==> src/rtl/line_clipper.sv <==
// Sequential Cohen-Sutherland clipper for the 640x480 window: outcode units on the
// working endpoints, one boundary clip per iteration through a restoring divider.
module line_clipper #(
  parameter int COORD_W  = 16,
  parameter int XMIN     = 0,
  parameter int XMAX     = 640,
  parameter int YMIN     = 0,
  parameter int YMAX     = 480,
  parameter int MAX_ITER = 4
) (
  input  logic                      clk,
  input  logic                      n_rst,
  input  logic                      in_valid,
  output logic                      in_ready,
  input  logic signed [COORD_W-1:0] in_x0,
  input  logic signed [COORD_W-1:0] in_y0,
  input  logic signed [COORD_W-1:0] in_x1,
  input  logic signed [COORD_W-1:0] in_y1,
  output logic                      out_valid,
  input  logic                      out_ready,
  output logic                      out_accept,
  output logic signed [COORD_W-1:0] out_x0,
  output logic signed [COORD_W-1:0] out_y0,
  output logic signed [COORD_W-1:0] out_x1,
  output logic signed [COORD_W-1:0] out_y1
);

  localparam int W1         = COORD_W + 1;
  localparam int PW         = 2 * COORD_W + 2;
  localparam int DIV_CYCLES = PW;
  localparam int CW         = $clog2(DIV_CYCLES);
  localparam int IW         = $clog2(MAX_ITER + 1);

  localparam logic signed [COORD_W-1:0] XMIN_C = COORD_W'(XMIN);
  localparam logic signed [COORD_W-1:0] XMAX_C = COORD_W'(XMAX);
  localparam logic signed [COORD_W-1:0] YMIN_C = COORD_W'(YMIN);
  localparam logic signed [COORD_W-1:0] YMAX_C = COORD_W'(YMAX);

  typedef enum logic [2:0] {IDLE, EVAL, SETUP, DIV, UPDATE, OUT} state_t;

  state_t                      state_reg, state_next;
  logic signed [COORD_W-1:0]   wx_reg [2];
  logic signed [COORD_W-1:0]   wy_reg [2];
  logic [3:0]                  oc [2];
  logic [IW-1:0]               iter_reg;
  logic                        acc_reg, sel_reg, clip_y_reg, neg_reg;
  logic signed [COORD_W-1:0]   bound_reg;
  logic [PW-1:0]               quo_reg;
  logic [W1-1:0]               rem_reg, dmag_reg;
  logic [CW-1:0]               cnt_reg;
  logic                        out_valid_reg, out_accept_reg;
  logic signed [COORD_W-1:0]   out_x0_reg, out_y0_reg, out_x1_reg, out_y1_reg;

  // Outcode bits are {TOP, BOTTOM, RIGHT, LEFT}; window edges count as inside.
  genvar gi;
  generate
    for (gi = 0; gi < 2; gi++) begin : g_outcode
      assign oc[gi] = {wy_reg[gi] > YMAX_C, wy_reg[gi] < YMIN_C,
                       wx_reg[gi] > XMAX_C, wx_reg[gi] < XMIN_C};
    end
  endgenerate

  logic                      sel_c, clip_y_c;
  logic [3:0]                code_c;
  logic signed [COORD_W-1:0] bound_c;
  logic signed [W1-1:0]      dx_c, dy_c, mul_a_c, ofs_c, div_c;
  logic signed [PW-1:0]      num_c;
  logic [PW-1:0]             num_mag_c;
  logic [W1-1:0]             div_mag_c;

  // Endpoint/boundary selection and divide operands; endpoint 0 is always the reference.
  always_comb begin
    sel_c    = (oc[0] == 4'd0);
    code_c   = sel_c ? oc[1] : oc[0];
    clip_y_c = 1'b1;
    bound_c  = YMAX_C;
    if (code_c[3]) begin
      bound_c = YMAX_C;
    end else if (code_c[2]) begin
      bound_c = YMIN_C;
    end else if (code_c[1]) begin
      clip_y_c = 1'b0;
      bound_c  = XMAX_C;
    end else begin
      clip_y_c = 1'b0;
      bound_c  = XMIN_C;
    end
    dx_c = W1'(wx_reg[1]) - W1'(wx_reg[0]);
    dy_c = W1'(wy_reg[1]) - W1'(wy_reg[0]);
    if (clip_y_c) begin
      mul_a_c = dx_c;
      ofs_c   = W1'(bound_c) - W1'(wy_reg[0]);
      div_c   = dy_c;
    end else begin
      mul_a_c = dy_c;
      ofs_c   = W1'(bound_c) - W1'(wx_reg[0]);
      div_c   = dx_c;
    end
    num_c     = PW'(mul_a_c) * PW'(ofs_c);
    num_mag_c = num_c[PW-1] ? -num_c : num_c;
    div_mag_c = div_c[W1-1] ? -div_c : div_c;
  end

  logic [W1:0]               rem_shift_c;
  logic                      rem_ge_c;
  logic signed [COORD_W-1:0] q_c, other_c;

  always_comb begin
    rem_shift_c = {rem_reg, quo_reg[PW-1]};
    rem_ge_c    = (rem_shift_c >= {1'b0, dmag_reg});
    q_c         = neg_reg ? -quo_reg[COORD_W-1:0] : quo_reg[COORD_W-1:0];
    other_c     = (clip_y_reg ? wx_reg[0] : wy_reg[0]) + q_c;
  end

  always_ff @(posedge clk or negedge n_rst) begin
    if (!n_rst) state_reg <= IDLE;
    else        state_reg <= state_next;
  end

  always_comb begin
    state_next = state_reg;
    case (state_reg)
      IDLE:   if (in_valid) state_next = EVAL;
      EVAL: begin
        if ((oc[0] == 4'd0 && oc[1] == 4'd0) || ((oc[0] & oc[1]) != 4'd0) ||
            iter_reg == IW'(MAX_ITER))
          state_next = OUT;
        else
          state_next = SETUP;
      end
      SETUP:  state_next = DIV;
      DIV:    if (cnt_reg == CW'(DIV_CYCLES - 1)) state_next = UPDATE;
      UPDATE: state_next = EVAL;
      OUT:    if (out_valid_reg && out_ready) state_next = IDLE;
      default: state_next = IDLE;
    endcase
  end

  always_ff @(posedge clk or negedge n_rst) begin
    if (!n_rst) begin
      for (int i = 0; i < 2; i++) begin
        wx_reg[i] <= '0;
        wy_reg[i] <= '0;
      end
      iter_reg       <= '0;
      acc_reg        <= 1'b0;
      sel_reg        <= 1'b0;
      clip_y_reg     <= 1'b0;
      neg_reg        <= 1'b0;
      bound_reg      <= '0;
      quo_reg        <= '0;
      rem_reg        <= '0;
      dmag_reg       <= '0;
      cnt_reg        <= '0;
      out_valid_reg  <= 1'b0;
      out_accept_reg <= 1'b0;
      out_x0_reg     <= '0;
      out_y0_reg     <= '0;
      out_x1_reg     <= '0;
      out_y1_reg     <= '0;
    end else begin
      case (state_reg)
        IDLE: begin
          if (in_valid) begin
            wx_reg[0] <= in_x0;
            wy_reg[0] <= in_y0;
            wx_reg[1] <= in_x1;
            wy_reg[1] <= in_y1;
            iter_reg  <= '0;
          end
        end
        EVAL: acc_reg <= (oc[0] == 4'd0) && (oc[1] == 4'd0);
        SETUP: begin
          sel_reg    <= sel_c;
          clip_y_reg <= clip_y_c;
          bound_reg  <= bound_c;
          neg_reg    <= num_c[PW-1] ^ div_c[W1-1];
          quo_reg    <= num_mag_c;
          rem_reg    <= '0;
          dmag_reg   <= div_mag_c;
          cnt_reg    <= '0;
        end
        DIV: begin
          quo_reg <= {quo_reg[PW-2:0], rem_ge_c};
          rem_reg <= rem_ge_c ? W1'(rem_shift_c - {1'b0, dmag_reg}) : rem_shift_c[W1-1:0];
          cnt_reg <= cnt_reg + 1'b1;
        end
        UPDATE: begin
          if (clip_y_reg) begin
            wy_reg[sel_reg] <= bound_reg;
            wx_reg[sel_reg] <= other_c;
          end else begin
            wx_reg[sel_reg] <= bound_reg;
            wy_reg[sel_reg] <= other_c;
          end
          iter_reg <= iter_reg + 1'b1;
        end
        OUT: begin
          // First OUT cycle captures the result; it then holds until the handshake.
          if (!out_valid_reg) begin
            out_valid_reg  <= 1'b1;
            out_accept_reg <= acc_reg;
            out_x0_reg     <= acc_reg ? wx_reg[0] : '0;
            out_y0_reg     <= acc_reg ? wy_reg[0] : '0;
            out_x1_reg     <= acc_reg ? wx_reg[1] : '0;
            out_y1_reg     <= acc_reg ? wy_reg[1] : '0;
          end else if (out_ready) begin
            out_valid_reg <= 1'b0;
          end
        end
        default: ;
      endcase
    end
  end

  assign in_ready   = (state_reg == IDLE);
  assign out_valid  = out_valid_reg;
  assign out_accept = out_accept_reg;
  assign out_x0     = out_x0_reg;
  assign out_y0     = out_y0_reg;
  assign out_x1     = out_x1_reg;
  assign out_y1     = out_y1_reg;

endmodule

==> config.mk <==
export PLATFORM = ihp-sg13g2
export DESIGN_NAME = line_clipper
export DESIGN_NICKNAME = d
export VERILOG_FILES = /design/src/rtl/line_clipper.sv
export SDC_FILE = /design/constraint.sdc
export NUM_CORES = 1
export LEC_CHECK = 0
export BUFFER_PORTS_ARGS = -buffer_cell sg13g2_buf_2
export CORE_ASPECT_RATIO = 2
export CORE_MARGIN = 18
export CORE_UTILIZATION = 50
export DETAILED_ROUTE_END_ITERATION = 6
export MAX_ROUTING_LAYER = Metal4
export PLACE_DENSITY_LB_ADDON = 0.15
export SYNTH_ARGS = -nofsm -noshare
export SYNTH_HDL_FRONTEND = slang
export SYNTH_SLANG_ARGS = --single-unit
export TNS_END_PERCENT = 1
==> constraint.sdc <==
create_clock -name clk -period 14.6 [get_ports clk]
set_input_delay 2.92 -clock clk [delete_from_list [all_inputs] [get_ports clk]]
set_output_delay 2.92 -clock clk [all_outputs]
set_load 0.01 [all_outputs]
Word-level counts from Yosys, hierarchy flattened
Cells that the tools add are included.
W data, S select, Z words.
{"block": "classes", "add_sub_neg": 11, "multipliers": 1, "div_mod_pow": 0, "magnitude_cmp": 11, "n_eq_ne": 10, "shifts": 0, "mux": 42, "bitwise_logic": 4, "n_reduce_logical": 14}
{"operator": "$bwmux W32", "count": 4}
{"operator": "$mux W32", "count": 4}
{"operator": "$pmux W32 S2", "count": 2}
{"operator": "$mux W16", "count": 7}
{"operator": "$mux W17", "count": 5}
{"operator": "$pmux W34 S2", "count": 1}
{"operator": "$sub A16 B16 Y17", "count": 4}
{"operator": "$lt A16 B1 Y1 const B", "count": 4}
{"operator": "$mul A17 B17 Y34", "count": 1}
{"operator": "$mux W34", "count": 1}
{"operator": "$neg A34 Y34", "count": 1}
{"operator": "$pmux W17 S2", "count": 1}
{"operator": "$gt A16 B10 Y1 const B", "count": 2}
{"operator": "$gt A16 B11 Y1 const B", "count": 2}
{"operator": "$mux W10", "count": 3}
{"operator": "$ge A18 B17 Y1", "count": 1}
{"operator": "$pmux W3 S6", "count": 1}
{"operator": "$neg A17 Y17", "count": 1}
{"operator": "$sub A17 B17 Y17", "count": 1}
{"operator": "$add A16 B16 Y16", "count": 1}
{"operator": "$demux W16 S1", "count": 1}
{"operator": "$neg A16 Y16", "count": 1}
{"operator": "$mux W3", "count": 5}
{"operator": "$pmux W6 S2", "count": 1}
{"operator": "other kinds (24)", "count": 38}
{"block": "word_totals", "regBits": 230, "latch_bits": 0, "ram_bits": 0, "rom_bits": 0, "out_inout_bits": 67, "word_cells": 114, "n_memories": 0}

Depth between registers and ports, before layout
Gate-level depths: netlist of run 1.
{"block": "depth", "word_depth": 12, "depth_mapped": 54, "mapped_depth_nobuf": 35}

Worst setup path after synthesis of run 1
OpenSTA, ideal clock, no wires.
{"block": "synth_timing", "path_kind": "reg-to-reg", "from": "reg wy_reg[1] (netlist bit)", "to": "reg quo_reg[17]", "setup_ps": 122, "arrival_time_ps": 5916, "required_time_ps": 14478, "slack_ps": 8562, "path_stages_with_launch": 51, "n_path_buf": 15, "period_less_slack_ps": 6038, "cell_sequence": "dfrbpq_1 > buf_8 > or4_1 > o21ai_1 > buf_2 > a221oi_1 > buf_8 > buf_16 > o21ai_1 > buf_8 > a221oi_1 > nor4_2 > buf_8 > a221oi_1 > buf_4 > buf_16 > or4_1 > buf_8 > [15 not listed] > buf_4 > o21ai_1 > a21oi_2 > o21ai_1 > a21o_2 > buf_8 > a22oi_1 > o21ai_1 > buf_2 > a21o_1 > a22oi_1 > buf_4 > buf_8 > a21oi_1 > a221oi_1 > xor2_1 > o21ai_1 > mux2_1"}
{"block": "synth_via", "elab_chain_cells": 10, "elab_cells_between_ends": 16, "cone_classes": "add/sub (4); mul (1); order compare (2); mux (9)"}
{"item": "from (decl)", "line": "43", "text": "logic signed [COORD_W-1:0] wy_reg [2];"}
{"item": "from (signal, indexed assignment)", "line": "190", "text": "wy_reg[sel_reg] <= bound_reg;"}
{"item": "from (signal, indexed assignment)", "line": "194", "text": "wy_reg[sel_reg] <= other_c;"}
{"item": "$lt A16 B1 Y1", "line": "58", "text": "assign oc[gi] = {wy_reg[gi] > YMAX_C, wy_reg[gi] < YMIN_C,"}
{"item": "$mux W4", "line": "74", "text": "code_c = sel_c ? oc[1] : oc[0];"}
{"item": "$mux W10", "line": "79", "text": "end else if (code_c[2]) begin"}
{"item": "$mux W10", "line": "77", "text": "if (code_c[3]) begin"}
{"item": "$sub A16 B16 Y17, on equally long branches", "line": "96, 92"}
{"item": "$mux W17", "line": "90", "text": "if (clip_y_c) begin"}
{"item": "$mul A17 B17 Y34 (*)", "line": "99", "text": "num_c = PW'(mul_a_c) * PW'(ofs_c);"}
{"item": "$neg A34 Y34", "line": "100", "text": "num_mag_c = num_c[PW-1] ? -num_c : num_c;"}
{"item": "$mux W34 (*)", "line": "100"}
{"item": "$pmux W34 S2 (*)", "line": "162", "text": "case (state_reg)"}
{"item": "to (signal assigned)", "line": "178", "text": "quo_reg <= num_mag_c;"}
{"item": "to (signal assigned)", "line": "184", "text": "quo_reg <= {quo_reg[PW-2:0], rem_ge_c};"}
{"item": "to (decl)", "line": "48", "text": "logic [PW-1:0] quo_reg;"}
Every way passes the cells marked *; elsewhere a longest branch is shown, timed or not.
A chain may end at the register's enable or synchronous reset.

Worst setup path after layout of run 1
{"block": "layout_timing", "from": "reg wx_reg[27] (netlist bit)", "to": "reg quo_reg[7]"}
{"block": "layout_via", "elab_chain_cells": 12, "elab_cells_between_ends": 18, "cone_classes": "add/sub (4); mul (1); order compare (2); mux (10); reduce/logical (1)"}
{"item": "from (decl)", "line": "42", "text": "logic signed [COORD_W-1:0] wx_reg [2];"}
{"item": "from (signal, indexed assignment)", "line": "191", "text": "wx_reg[sel_reg] <= other_c;"}
{"item": "from (signal, indexed assignment)", "line": "193", "text": "wx_reg[sel_reg] <= bound_reg;"}
{"item": "$lt A16 B1 Y1 or $gt A16 B11 Y1 (tied branches)", "line": "59", "text": "wx_reg[gi] > XMAX_C, wx_reg[gi] < XMIN_C};"}
{"item": "$logic_not A4 Y1", "line": "73", "text": "sel_c = (oc[0] == 4'd0);"}
{"item": "$mux W4", "line": "74"}
{"item": "$mux W10", "line": "81", "text": "end else if (code_c[1]) begin"}
{"item": "$mux W10", "line": "79"}
{"item": "$mux W10", "line": "77"}
{"item": "$sub A16 B16 Y17, on equally long branches", "line": "96, 92"}
{"item": "$mux W17", "line": "90"}
{"item": "$mul A17 B17 Y34 (*)", "line": "99"}
{"item": "$neg A34 Y34", "line": "100"}
{"item": "$mux W34 (*)", "line": "100"}
{"item": "$pmux W34 S2 (*)", "line": "162"}
Marked as above.

==> results of run 1 <==
## final timing paths
| kind | start | depth (start not counted) | slack [ps] | end |
|---|---|---|---|---|
| setup / recovery | wx_reg[27] | 41 | 5020 | quo_reg[7] |
| hold / removal | quo_reg[19] | 2 | 280 | quo_reg[19] |
| setup reg to reg | wx_reg[27] | 41 | 5020 | quo_reg[7] |
| hold reg to reg | quo_reg[19] | 2 | 280 | quo_reg[19] |
| max in group asynchronous | n_rst | 6 | 10220 | quo_reg[22] |
| min in group asynchronous | n_rst | 1 | 2890 | out_accept |
## layout make-up
type	instances	area, sq um	area share (%)
Clock buffer	33	1500	2.33
Clock inverter	2	21.8	0.0338
Inverter	194	1060	1.65
Multi-Input combinational cell	4558	46800	72.7
Sequential cell	216	10600	16.4
Timing Repair Buffer	577	4430	6.89
## metal layers
layer	global-route usage [%]	part of all wire [%]
Metal5	-	0
Metal4	8.65	23
Metal3	18.6	31
Metal2	47.1	47
## layout by cell type, fill, tap and decap left out, drive strengths merged, types with 45 or more instances in the layout
cell / synthesis / routed
nor3: 168 / 168
nand2: 606 / 606
nor2b: 104 / 104
xor2: 179 / 179
a22oi: 160 / 160
mux2: 73 / 73
o21ai: 654 / 654
buf: 777 / 610
nand3: 247 / 247
a21oi: 412 / 412
or3: 45 / 45
xnor2: 479 / 479
or2: 64 / 64
nor4: 68 / 68
and2: 127 / 127
nand2b: 147 / 147
dfrbpq: 216 / 216
a221oi: 173 / 173
nor2: 494 / 494
inv: 194 / 196
nand4: 66 / 66
a21o: 161 / 161
## cells by family after synthesis
logic type | count (synthesis)
and+or+nand+nor | 2267
AOI/OAI and AO/OA | 1560
buffers and inverters | 971
xor gates and xnor gates | 658
DFF | 216
muxes | 73
## worst min-delay path, delay by kind of cell (launching register included)
family	cells	cell delay [ps]
simple gates	1	30
flops	1	170
compound gates	1	40
## metrics by stage
stage | hold WS, ps | utilization, % | setup WS, ps
6_report | 280 | 49.3 | 5020
2_1_floorplan | 260 | - | 8560
3_3_place_gp | 272 | 48.1 | 5630
3_5_place_dp | 276 | 48.1 | 5490
4_1_cts | 283 | 49.3 | 5470
5_1_grt | 290 | 49.3 | 4260
==> summary.txt, run 1 <==
Clock network
  – Htree depth: 2
  – Clock Tree Root: buf_16
  – Clock slew at reported path FFs: 30 ps
  – Clock tree buffer depth: 3
  – TritonCTS Buffers: 33
  – Clk sinks: 216
  – Post-CTS Hold Buffers: 0
  – Setup bufs post-CTS: 0
  – Clk Latency, worst-skew pair: 270 ps
  – CTS resizes: 0
  – CTS tree: done

Worst setup path
  – Crit path DAT: 9730 ps
  – Critical path class: flop to flop
  – CP Capture Type: flop
  – CP Buf/Inv Count: 7
  – CP max stage cell: nand4_1
  – Top delay family on crit path: compound AO/OA/AOI/OAI gates
  – Critical Path Fanout Max: 8
  – CP max stage delay: 830 ps
  – CP startpoint kind: flop
  – Crit path top cell by count: o21ai_1
  – Crit path required time: 14750 ps

Floorplan
  – Ports: 135
  – Die W: 292 um
  – Full die area: 160000 sq um
  – Rows: 135
  – Die Span Y: 549 um
  – Tapcell Cnt: 0
  – Initial core utilization: 50.3%
  – Area of the core: 131000 sq um

Yosys
  – Synth cell count leaders: 654 x o21ai_1, 605 x nand2_1, 491 x nor2_1, 482 x buf_1, 479 x xnor2_1
  – Most common cell in the netlist: o21ai_1
  – Net Count, Synth: 5813
  – Synth top area share: 16.1%
  – Synthesized instance count: 5745
  – Synthesis-stage register bit count: 216
  – Commonest register cell after synthesis: dfrbpq_1
  – Netlist Area Pre-Place: 65700 sq um
  – Largest family of logic cells by synthesized area: simple AND/OR/NAND/NOR gates
  – Seq/Total Area, Yosys: 16.1%
  – Avg Inst Size Synth: 11.4 sq um
  – Simple-gate portion of the synthesized area: 30.3%
  – Top post-synthesis cells by area: dfrbpq_1 16%, xnor2_1 11%, o21ai_1 9.0%
  – Compound-Gate Fraction of Synth Area: 24.4%
  – Yosys warning total: 1
  – Most area-hungry cell type in the Yosys netlist: dfrbpq_1
  – XOR/XNOR Fraction of Synth Area: 14.5%
  – Netlist cell types: 39
  – Mux cell area share after synthesis: 2.02%

Timing
  – FMAX: 104 MHz
  – Final hold violation count: 0
  – Max-fanout violation count: 0
  – Final min period: 9580 ps
  – Pins Over Slew Limit: 0
  – Layout Skew: 11.4 ps
  – Final setup viols: 0
  – RSZ-0062 raised after global routing: no
  – Slew @ Worst Pin: 1130 ps
  – Post-route setup TNS: 0 ps
  – Period utilization: 65.6%
  – Relative slew slack: 54.9%

Route
  – WL Metal4: 50800 um
  – Antenna Violating Nets Remaining: 0
  – WL Metal3: 68500 um
  – DR pass1 iterations: 6
  – Via density: 7.77
  – DRC violations left: 0
  – Total Routed Length: 224000 um
  – DR WL/cell: 40.2 um
  – Initial DRC Count: 5619
  – DR vias: 43300
  – Metal2 Routed Length: 105000 um

Placement
  – Input/output buffers: 134
  – GP Congestion: 0.907
  – Final HPWL DP: 190000 um
  – Placed Instances: 5545
  – Placement Cell Area: 62800 sq um

Cells and area
  – Fraction of layout cells with a size suffix above 1: 3.92%
  – Design area: 64400 sq um
  – Max reg flops: 34
  – Nets: 5648
  – Ant diodes: 0
  – Fillers: 8327
  – Non-Filler Instances: 5580
  – Layout area overhead: -2.04%

GRT
  – Total gr overflow: 0
  – Initial antenna violation count: 0
  – Global-route wire length before repair: 312000 um
  – Gr usage total: 24.3%
  – Vias in the first global route: 36900
  – Pin count of the biggest net entering global routing: 9

Job
  – Maxcap violations: 0

Hold path
  – HP Class: flop to flop

Status
  – Outcome: complete, no violations
Power of run 1 is not shown: default switching activity piles up to over one toggle a cycle in this logic, so the estimate is an artifact.
==> run 2, diff against run 1 <==
- ABC_AREA: default -> 1
- clock period: 14.6 -> 7.9 ns (I/O delays scaled with it)
==> run 2 against run 1 <==
Cell area shrank 20%. Worst setup slack lost 4400 ps. Final cell count shrank 17%. Hold slack gained 3.6 ps. Core utilization grew 2.4 points. Die area shrank 22%. Maximum frequency grew 32%. Critical path type unchanged. Highest routed layer unchanged.
==> summary.txt, run 2 <==
Yosys
  – Avg Inst Size Synth: 11.2 sq um
  – Commonest register cell after synthesis: dfrbpq_1
  – Yosys warning total: 1
  – Seq/Total Area, Yosys: 21.1%
  – Synthesis-stage register bit count: 216
  – Synthesized instance count: 4468
  – Synth top area share: 21.1%
  – Most area-hungry cell type in the Yosys netlist: dfrbpq_1
  – Synth cell count leaders: 840 x nand2_1, 480 x inv_1, 474 x nor2_1, 398 x nand3_1, 326 x xnor2_1
  – Top post-synthesis cells by area: dfrbpq_1 21%, nand2_1 12%, xnor2_1 9.4%
  – Netlist cell types: 36
  – Most common cell in the netlist: nand2_1
  – Net Count, Synth: 4536
  – Netlist Area Pre-Place: 50100 sq um

Placement
  – GP Congestion: 0.671
  – Placed Instances: 4590
  – Input/output buffers: 134
  – Final HPWL DP: 111000 um

Route
  – Via density: 6.30
  – DR pass1 iterations: 5
  – Total Routed Length: 129000 um
  – DR WL/cell: 27.8 um
  – Antenna Violating Nets Remaining: 0
  – Initial DRC Count: 2420
  – DR vias: 29200
  – DRC violations left: 0

Worst setup path
  – Critical Path Fanout Max: 8
  – CP max stage cell: xor2_1
  – Critical path class: flop to flop
  – CP max stage delay: 270 ps
  – Crit path top cell by count: nand2_2
  – Crit path required time: 8040 ps
  – CP Capture Type: flop
  – Crit path DAT: 7390 ps
  – CP startpoint kind: flop

Timing
  – Final setup viols: 0
  – FMAX: 138 MHz
  – Relative slew slack: 78.2%
  – Slew @ Worst Pin: 547 ps
  – Max-fanout violation count: 0
  – Layout Skew: 12.4 ps
  – Post-route setup TNS: 0 ps
  – Period utilization: 91.7%
  – Pins Over Slew Limit: 0
  – Final min period: 7240 ps
  – Final hold violation count: 0
  – RSZ-0062 raised after global routing: no

Clock network
  – Clock Tree Root: buf_16
  – Post-CTS Hold Buffers: 0
  – Htree depth: 2
  – Clk sinks: 216
  – Clock tree buffer depth: 3
  – Clk Latency, worst-skew pair: 270 ps
  – CTS tree: done
  – Clock slew at reported path FFs: 30 ps
  – TritonCTS Buffers: 32

Cells and area
  – Final core utilization: 51.7%
  – Leading cell type in the layout, fill and taps excluded: nand2_1
  – Commonest cells after routing, fill and taps aside: 840 x nand2_1, 480 x inv_1, 474 x nor2_1
  – Fraction of layout cells with a size suffix above 1: 8.82%
  – Nets: 4696
  – Max reg flops: 34
  – Layout area overhead: 2.70%
  – Ant diodes: 0
  – Non-Filler Instances: 4627

Floorplan
  – Initial core utilization: 50.3%
  – Tapcell Cnt: 0
  – Area of the core: 99600 sq um
  – Full die area: 126000 sq um
  – Die Span Y: 484 um
  – Ports: 135
  – Die W: 260 um
  – Rows: 118

GRT
  – Initial antenna violation count: 0
  – Vias in the first global route: 25900
  – Pin count of the biggest net entering global routing: 9
  – Gr usage total: 18.1%
  – Global-route wire length before repair: 190000 um
  – Total gr overflow: 0

Status
  – Outcome: complete, no violations

Job
  – Maxcap violations: 0

Hold path
  – HP Class: flop to flop
-- run 2: changes by cell type in the layout (fill, tap and decap cells not counted), moves of 106 or more --
| cell | delta |
|---|---|
| o21ai_1 | -460 |
| inv_1 | +288 |
| nand2_1 | +235 |
| buf_1 | -222 |
| a221oi_1 | -160 |
| xnor2_1 | -153 |
| nand3_1 | +151 |
| nor3_1 | -128 |
| a21oi_1 | -122 |
| nand2_2 | +118 |
| a21o_1 | -106 |
-- run 2: cell type report --
type	count	area (sq um)
Fill cell	6395	48100
Multi-Input combinational cell	3481	33300
Sequential cell	216	10600
Inverter	534	3120
Timing Repair Buffer	363	2910
Clock buffer	33	1500
-- run 2: cells by family after synthesis --
kind of cell | after synthesis | synth area share (%)
simple gates | 2231 | 36.6
compound gates | 677 | 13.4
mux | 1 | 0.0362
flops | 216 | 21.1
xor+xnor | 572 | 16.6
buf+inv | 771 | 12.3
-- run 2: final timing paths --
check / startpoint / endpoint / slack [ps] / depth (start not counted)
max: wy_reg[18] / quo_reg[28] / 660 / 55
min: out_x0[14] / out_x0[14] / 280 / 2
min reg2reg: out_x0[14] / out_x0[14] / 280 / 2
max in group asynchronous: n_rst / wy_reg[17] / 4750 / 7
min in group asynchronous: n_rst / iter_reg[2] / 1570 / 1
max reg2reg: wy_reg[18] / quo_reg[28] / 660 / 55
-- run 2: routing by layer --
metal / vias to the layer above / track usage, % / wire (um)
Metal5: - / - / 0
Metal4: 0 / 2.82 / 16700
Metal3: 1481 / 13.3 / 37900
Metal2: 13100 / 39.6 / 74100
Metal1: 14600 / - / -
-- run 2: what timing repair did --
item,CTS,global route
resized for setup,0,0
setup buffers,0,4
setup endpoints to repair,0,15
-- run 2: critical path: cells and delay by family (launching register included) --
kind	cells	cell delay [ps]
xor+xnor	11	2030
flops	1	240
buf+inv	5	840
simple gates	39	3990
-- run 2: through the flow --
| stage | instance area (sq um) | setup slack, ps | hold slack, ps |
|---|---|---|---|
| 2_1_floorplan | 50100 | 2430 | 267 |
| 3_3_place_gp | 49900 | 825 | 278 |
| 3_5_place_dp | 49900 | 697 | 280 |
| 4_1_cts | 51400 | 675 | 283 |
| 5_1_grt | 51400 | 10.5 | 290 |
| 6_report | 51400 | 658 | 284 |
Power of run 2 is left out for the same reason.
==> run 3, diff against run 2 <==
- ABC_AREA: 1 -> 0
- CELL_PAD_IN_SITES_DETAIL_PLACEMENT: default -> 0
- CELL_PAD_IN_SITES_GLOBAL_PLACEMENT: default -> 1
- CORE_UTILIZATION: 50 -> 40
==> run 3 against run 2 <==
First-iteration DRC count increased by 130%. Clock skew increased by 11 ps. Hold slack got worse by 2.0 ps. Register-to-register slack got worse by 190 ps. Highest routed layer unchanged. Critical path depth decreased by 12. Global-route usage increased by 3.3 points. Cell area increased by 29%. Wire length increased by 88%. Clock-buffer cell count unchanged.
==> summary.txt, run 3 (synthesis results as in run 1) <==
Route
  – DR pass1 iterations: 6
  – Via density: 7.57
  – DRC violations left: 0
  – Total Routed Length: 242000 um
  – Initial DRC Count: 5523
  – DR WL/cell: 41.9 um
  – Antenna Violating Nets Remaining: 0
  – DR vias: 43800

Timing
  – FMAX: 135 MHz
  – RSZ-0062 raised after global routing: no
  – Final hold violation count: 0
  – Relative slew slack: 62.8%
  – Layout Skew: 23.4 ps
  – Slew @ Worst Pin: 934 ps
  – Final setup viols: 0
  – Final min period: 7430 ps
  – Max-fanout violation count: 0
  – Pins Over Slew Limit: 0
  – Period utilization: 94.1%
  – Post-route setup TNS: 0 ps

Floorplan
  – Area of the core: 163000 sq um
  – Die W: 323 um
  – Rows: 151
  – Full die area: 196000 sq um
  – Initial core utilization: 40.2%
  – Ports: 135
  – Die Span Y: 609 um
  – Tapcell Cnt: 0

Worst setup path
  – Crit path DAT: 7590 ps
  – CP startpoint kind: flop
  – Crit path required time: 8060 ps
  – CP Buf/Inv Count: 10
  – Critical path class: flop to flop
  – Reg2reg start: wy_reg[2]
  – CP Capture Type: flop
  – Top delay family on crit path: compound AO/OA/AOI/OAI gates
  – CP max stage delay: 390 ps
  – Crit path from: wy_reg[2]
  – Crit path top cell by count: buf_1
  – CP max stage cell: a21o_1
  – Critical Path Fanout Max: 8

Clock network
  – Clock tree buffer depth: 3
  – Htree depth: 2
  – Clock Tree Root: buf_16
  – Post-CTS Hold Buffers: 0
  – Clock slew at reported path FFs: 20 ps
  – Clk Latency, worst-skew pair: 290 ps
  – Clk sinks: 216
  – TritonCTS Buffers: 32
  – CTS tree: done

Cells and area
  – Max reg flops: 34
  – Layout area overhead: 0.693%
  – Leading cell type in the layout, fill and taps excluded: o21ai_1
  – Non-Filler Instances: 5780
  – Nets: 5849
  – Commonest cells after routing, fill and taps aside: 654 x o21ai_1, 604 x nand2_1, 573 x buf_1
  – Fraction of layout cells with a size suffix above 1: 5.17%
  – Ant diodes: 0

GRT
  – Pin count of the biggest net entering global routing: 9
  – Total gr overflow: 0
  – Initial antenna violation count: 0
  – Vias in the first global route: 37600
  – Gr usage total: 21.4%
  – Global-route wire length before repair: 329000 um

Status
  – Outcome: complete, no violations

Hold path
  – Min-delay src: quo_reg[21]
  – HP Class: flop to flop

Placement
  – GP Congestion: 0.815
  – Input/output buffers: 134
  – Final HPWL DP: 209000 um
  – Placed Instances: 5715

Job
  – Maxcap violations: 0
==> run 3: changes by cell type in the layout (fill, tap and decap cells not counted), sizes merged, moves of 67 or more <==
cell,change
nand2,-353
o21ai,+460
inv,-340
a21oi,+116
xor2,-67
nand3,-151
a221oi,+160
xnor2,+153
nor4,+67
buf,+416
mux2,+72
nor3,+141
a21o,+107
==> run 3: final cells by class <==
class | count | area [sq um]
Clock buffer | 33 | 1500
Inverter | 194 | 1060
Timing Repair Buffer | 779 | 6190
Fill cell | 11000 | 97100
Sequential cell | 216 | 10600
Multi-Input combinational cell | 4558 | 46800
==> run 3: worst min-delay path, stage by stage (launching register included) <==
cell and delay (ps):
dfrbpq_1 170, nand2_1 40, o21ai_1 40
==> run 3: what timing repair did <==
| action | in CTS | in global routing |
|---|---|---|
| endpoints found under the hold margin | 0 | 0 |
| endpoints found under the setup margin | 0 | 31 |
| gates resized for setup | 0 | 11 |
| setup buffers | 0 | 32 |
==> run 3: final timing paths <==
path / to / slack (ps) / cells after the start
worst max-delay path: quo_reg[30] / 470 / 43
min in group asynchronous: out_y1[1] / 1600 / 1
worst min register to register: quo_reg[21] / 280 / 2
worst max register to register: quo_reg[30] / 470 / 43
max in group asynchronous: quo_reg[24] / 4810 / 7
worst min-delay path: quo_reg[21] / 280 / 2
==> run 3: stage by stage <==
stage	worst slack [ps]	area (sq um)	util, %	hold slack, ps
floorplan	1860	65700	-	260
global placement	200	64200	39.3	272
detailed placement	107	64200	39.3	277
CTS	89.1	65700	40.3	285
global route	7.49	66100	40.5	302
finish	466	66100	40.5	282
==> run 3: metal layers <==
metal	vias to the layer above	global-route usage, %	routed length, um
Metal1	19700	-	-
Metal2	20600	42.4	121000
Metal3	3415	15.8	70900
Metal4	0	7.13	50100
Metal5	-	-	0
Power of run 3 is left out for the same reason.
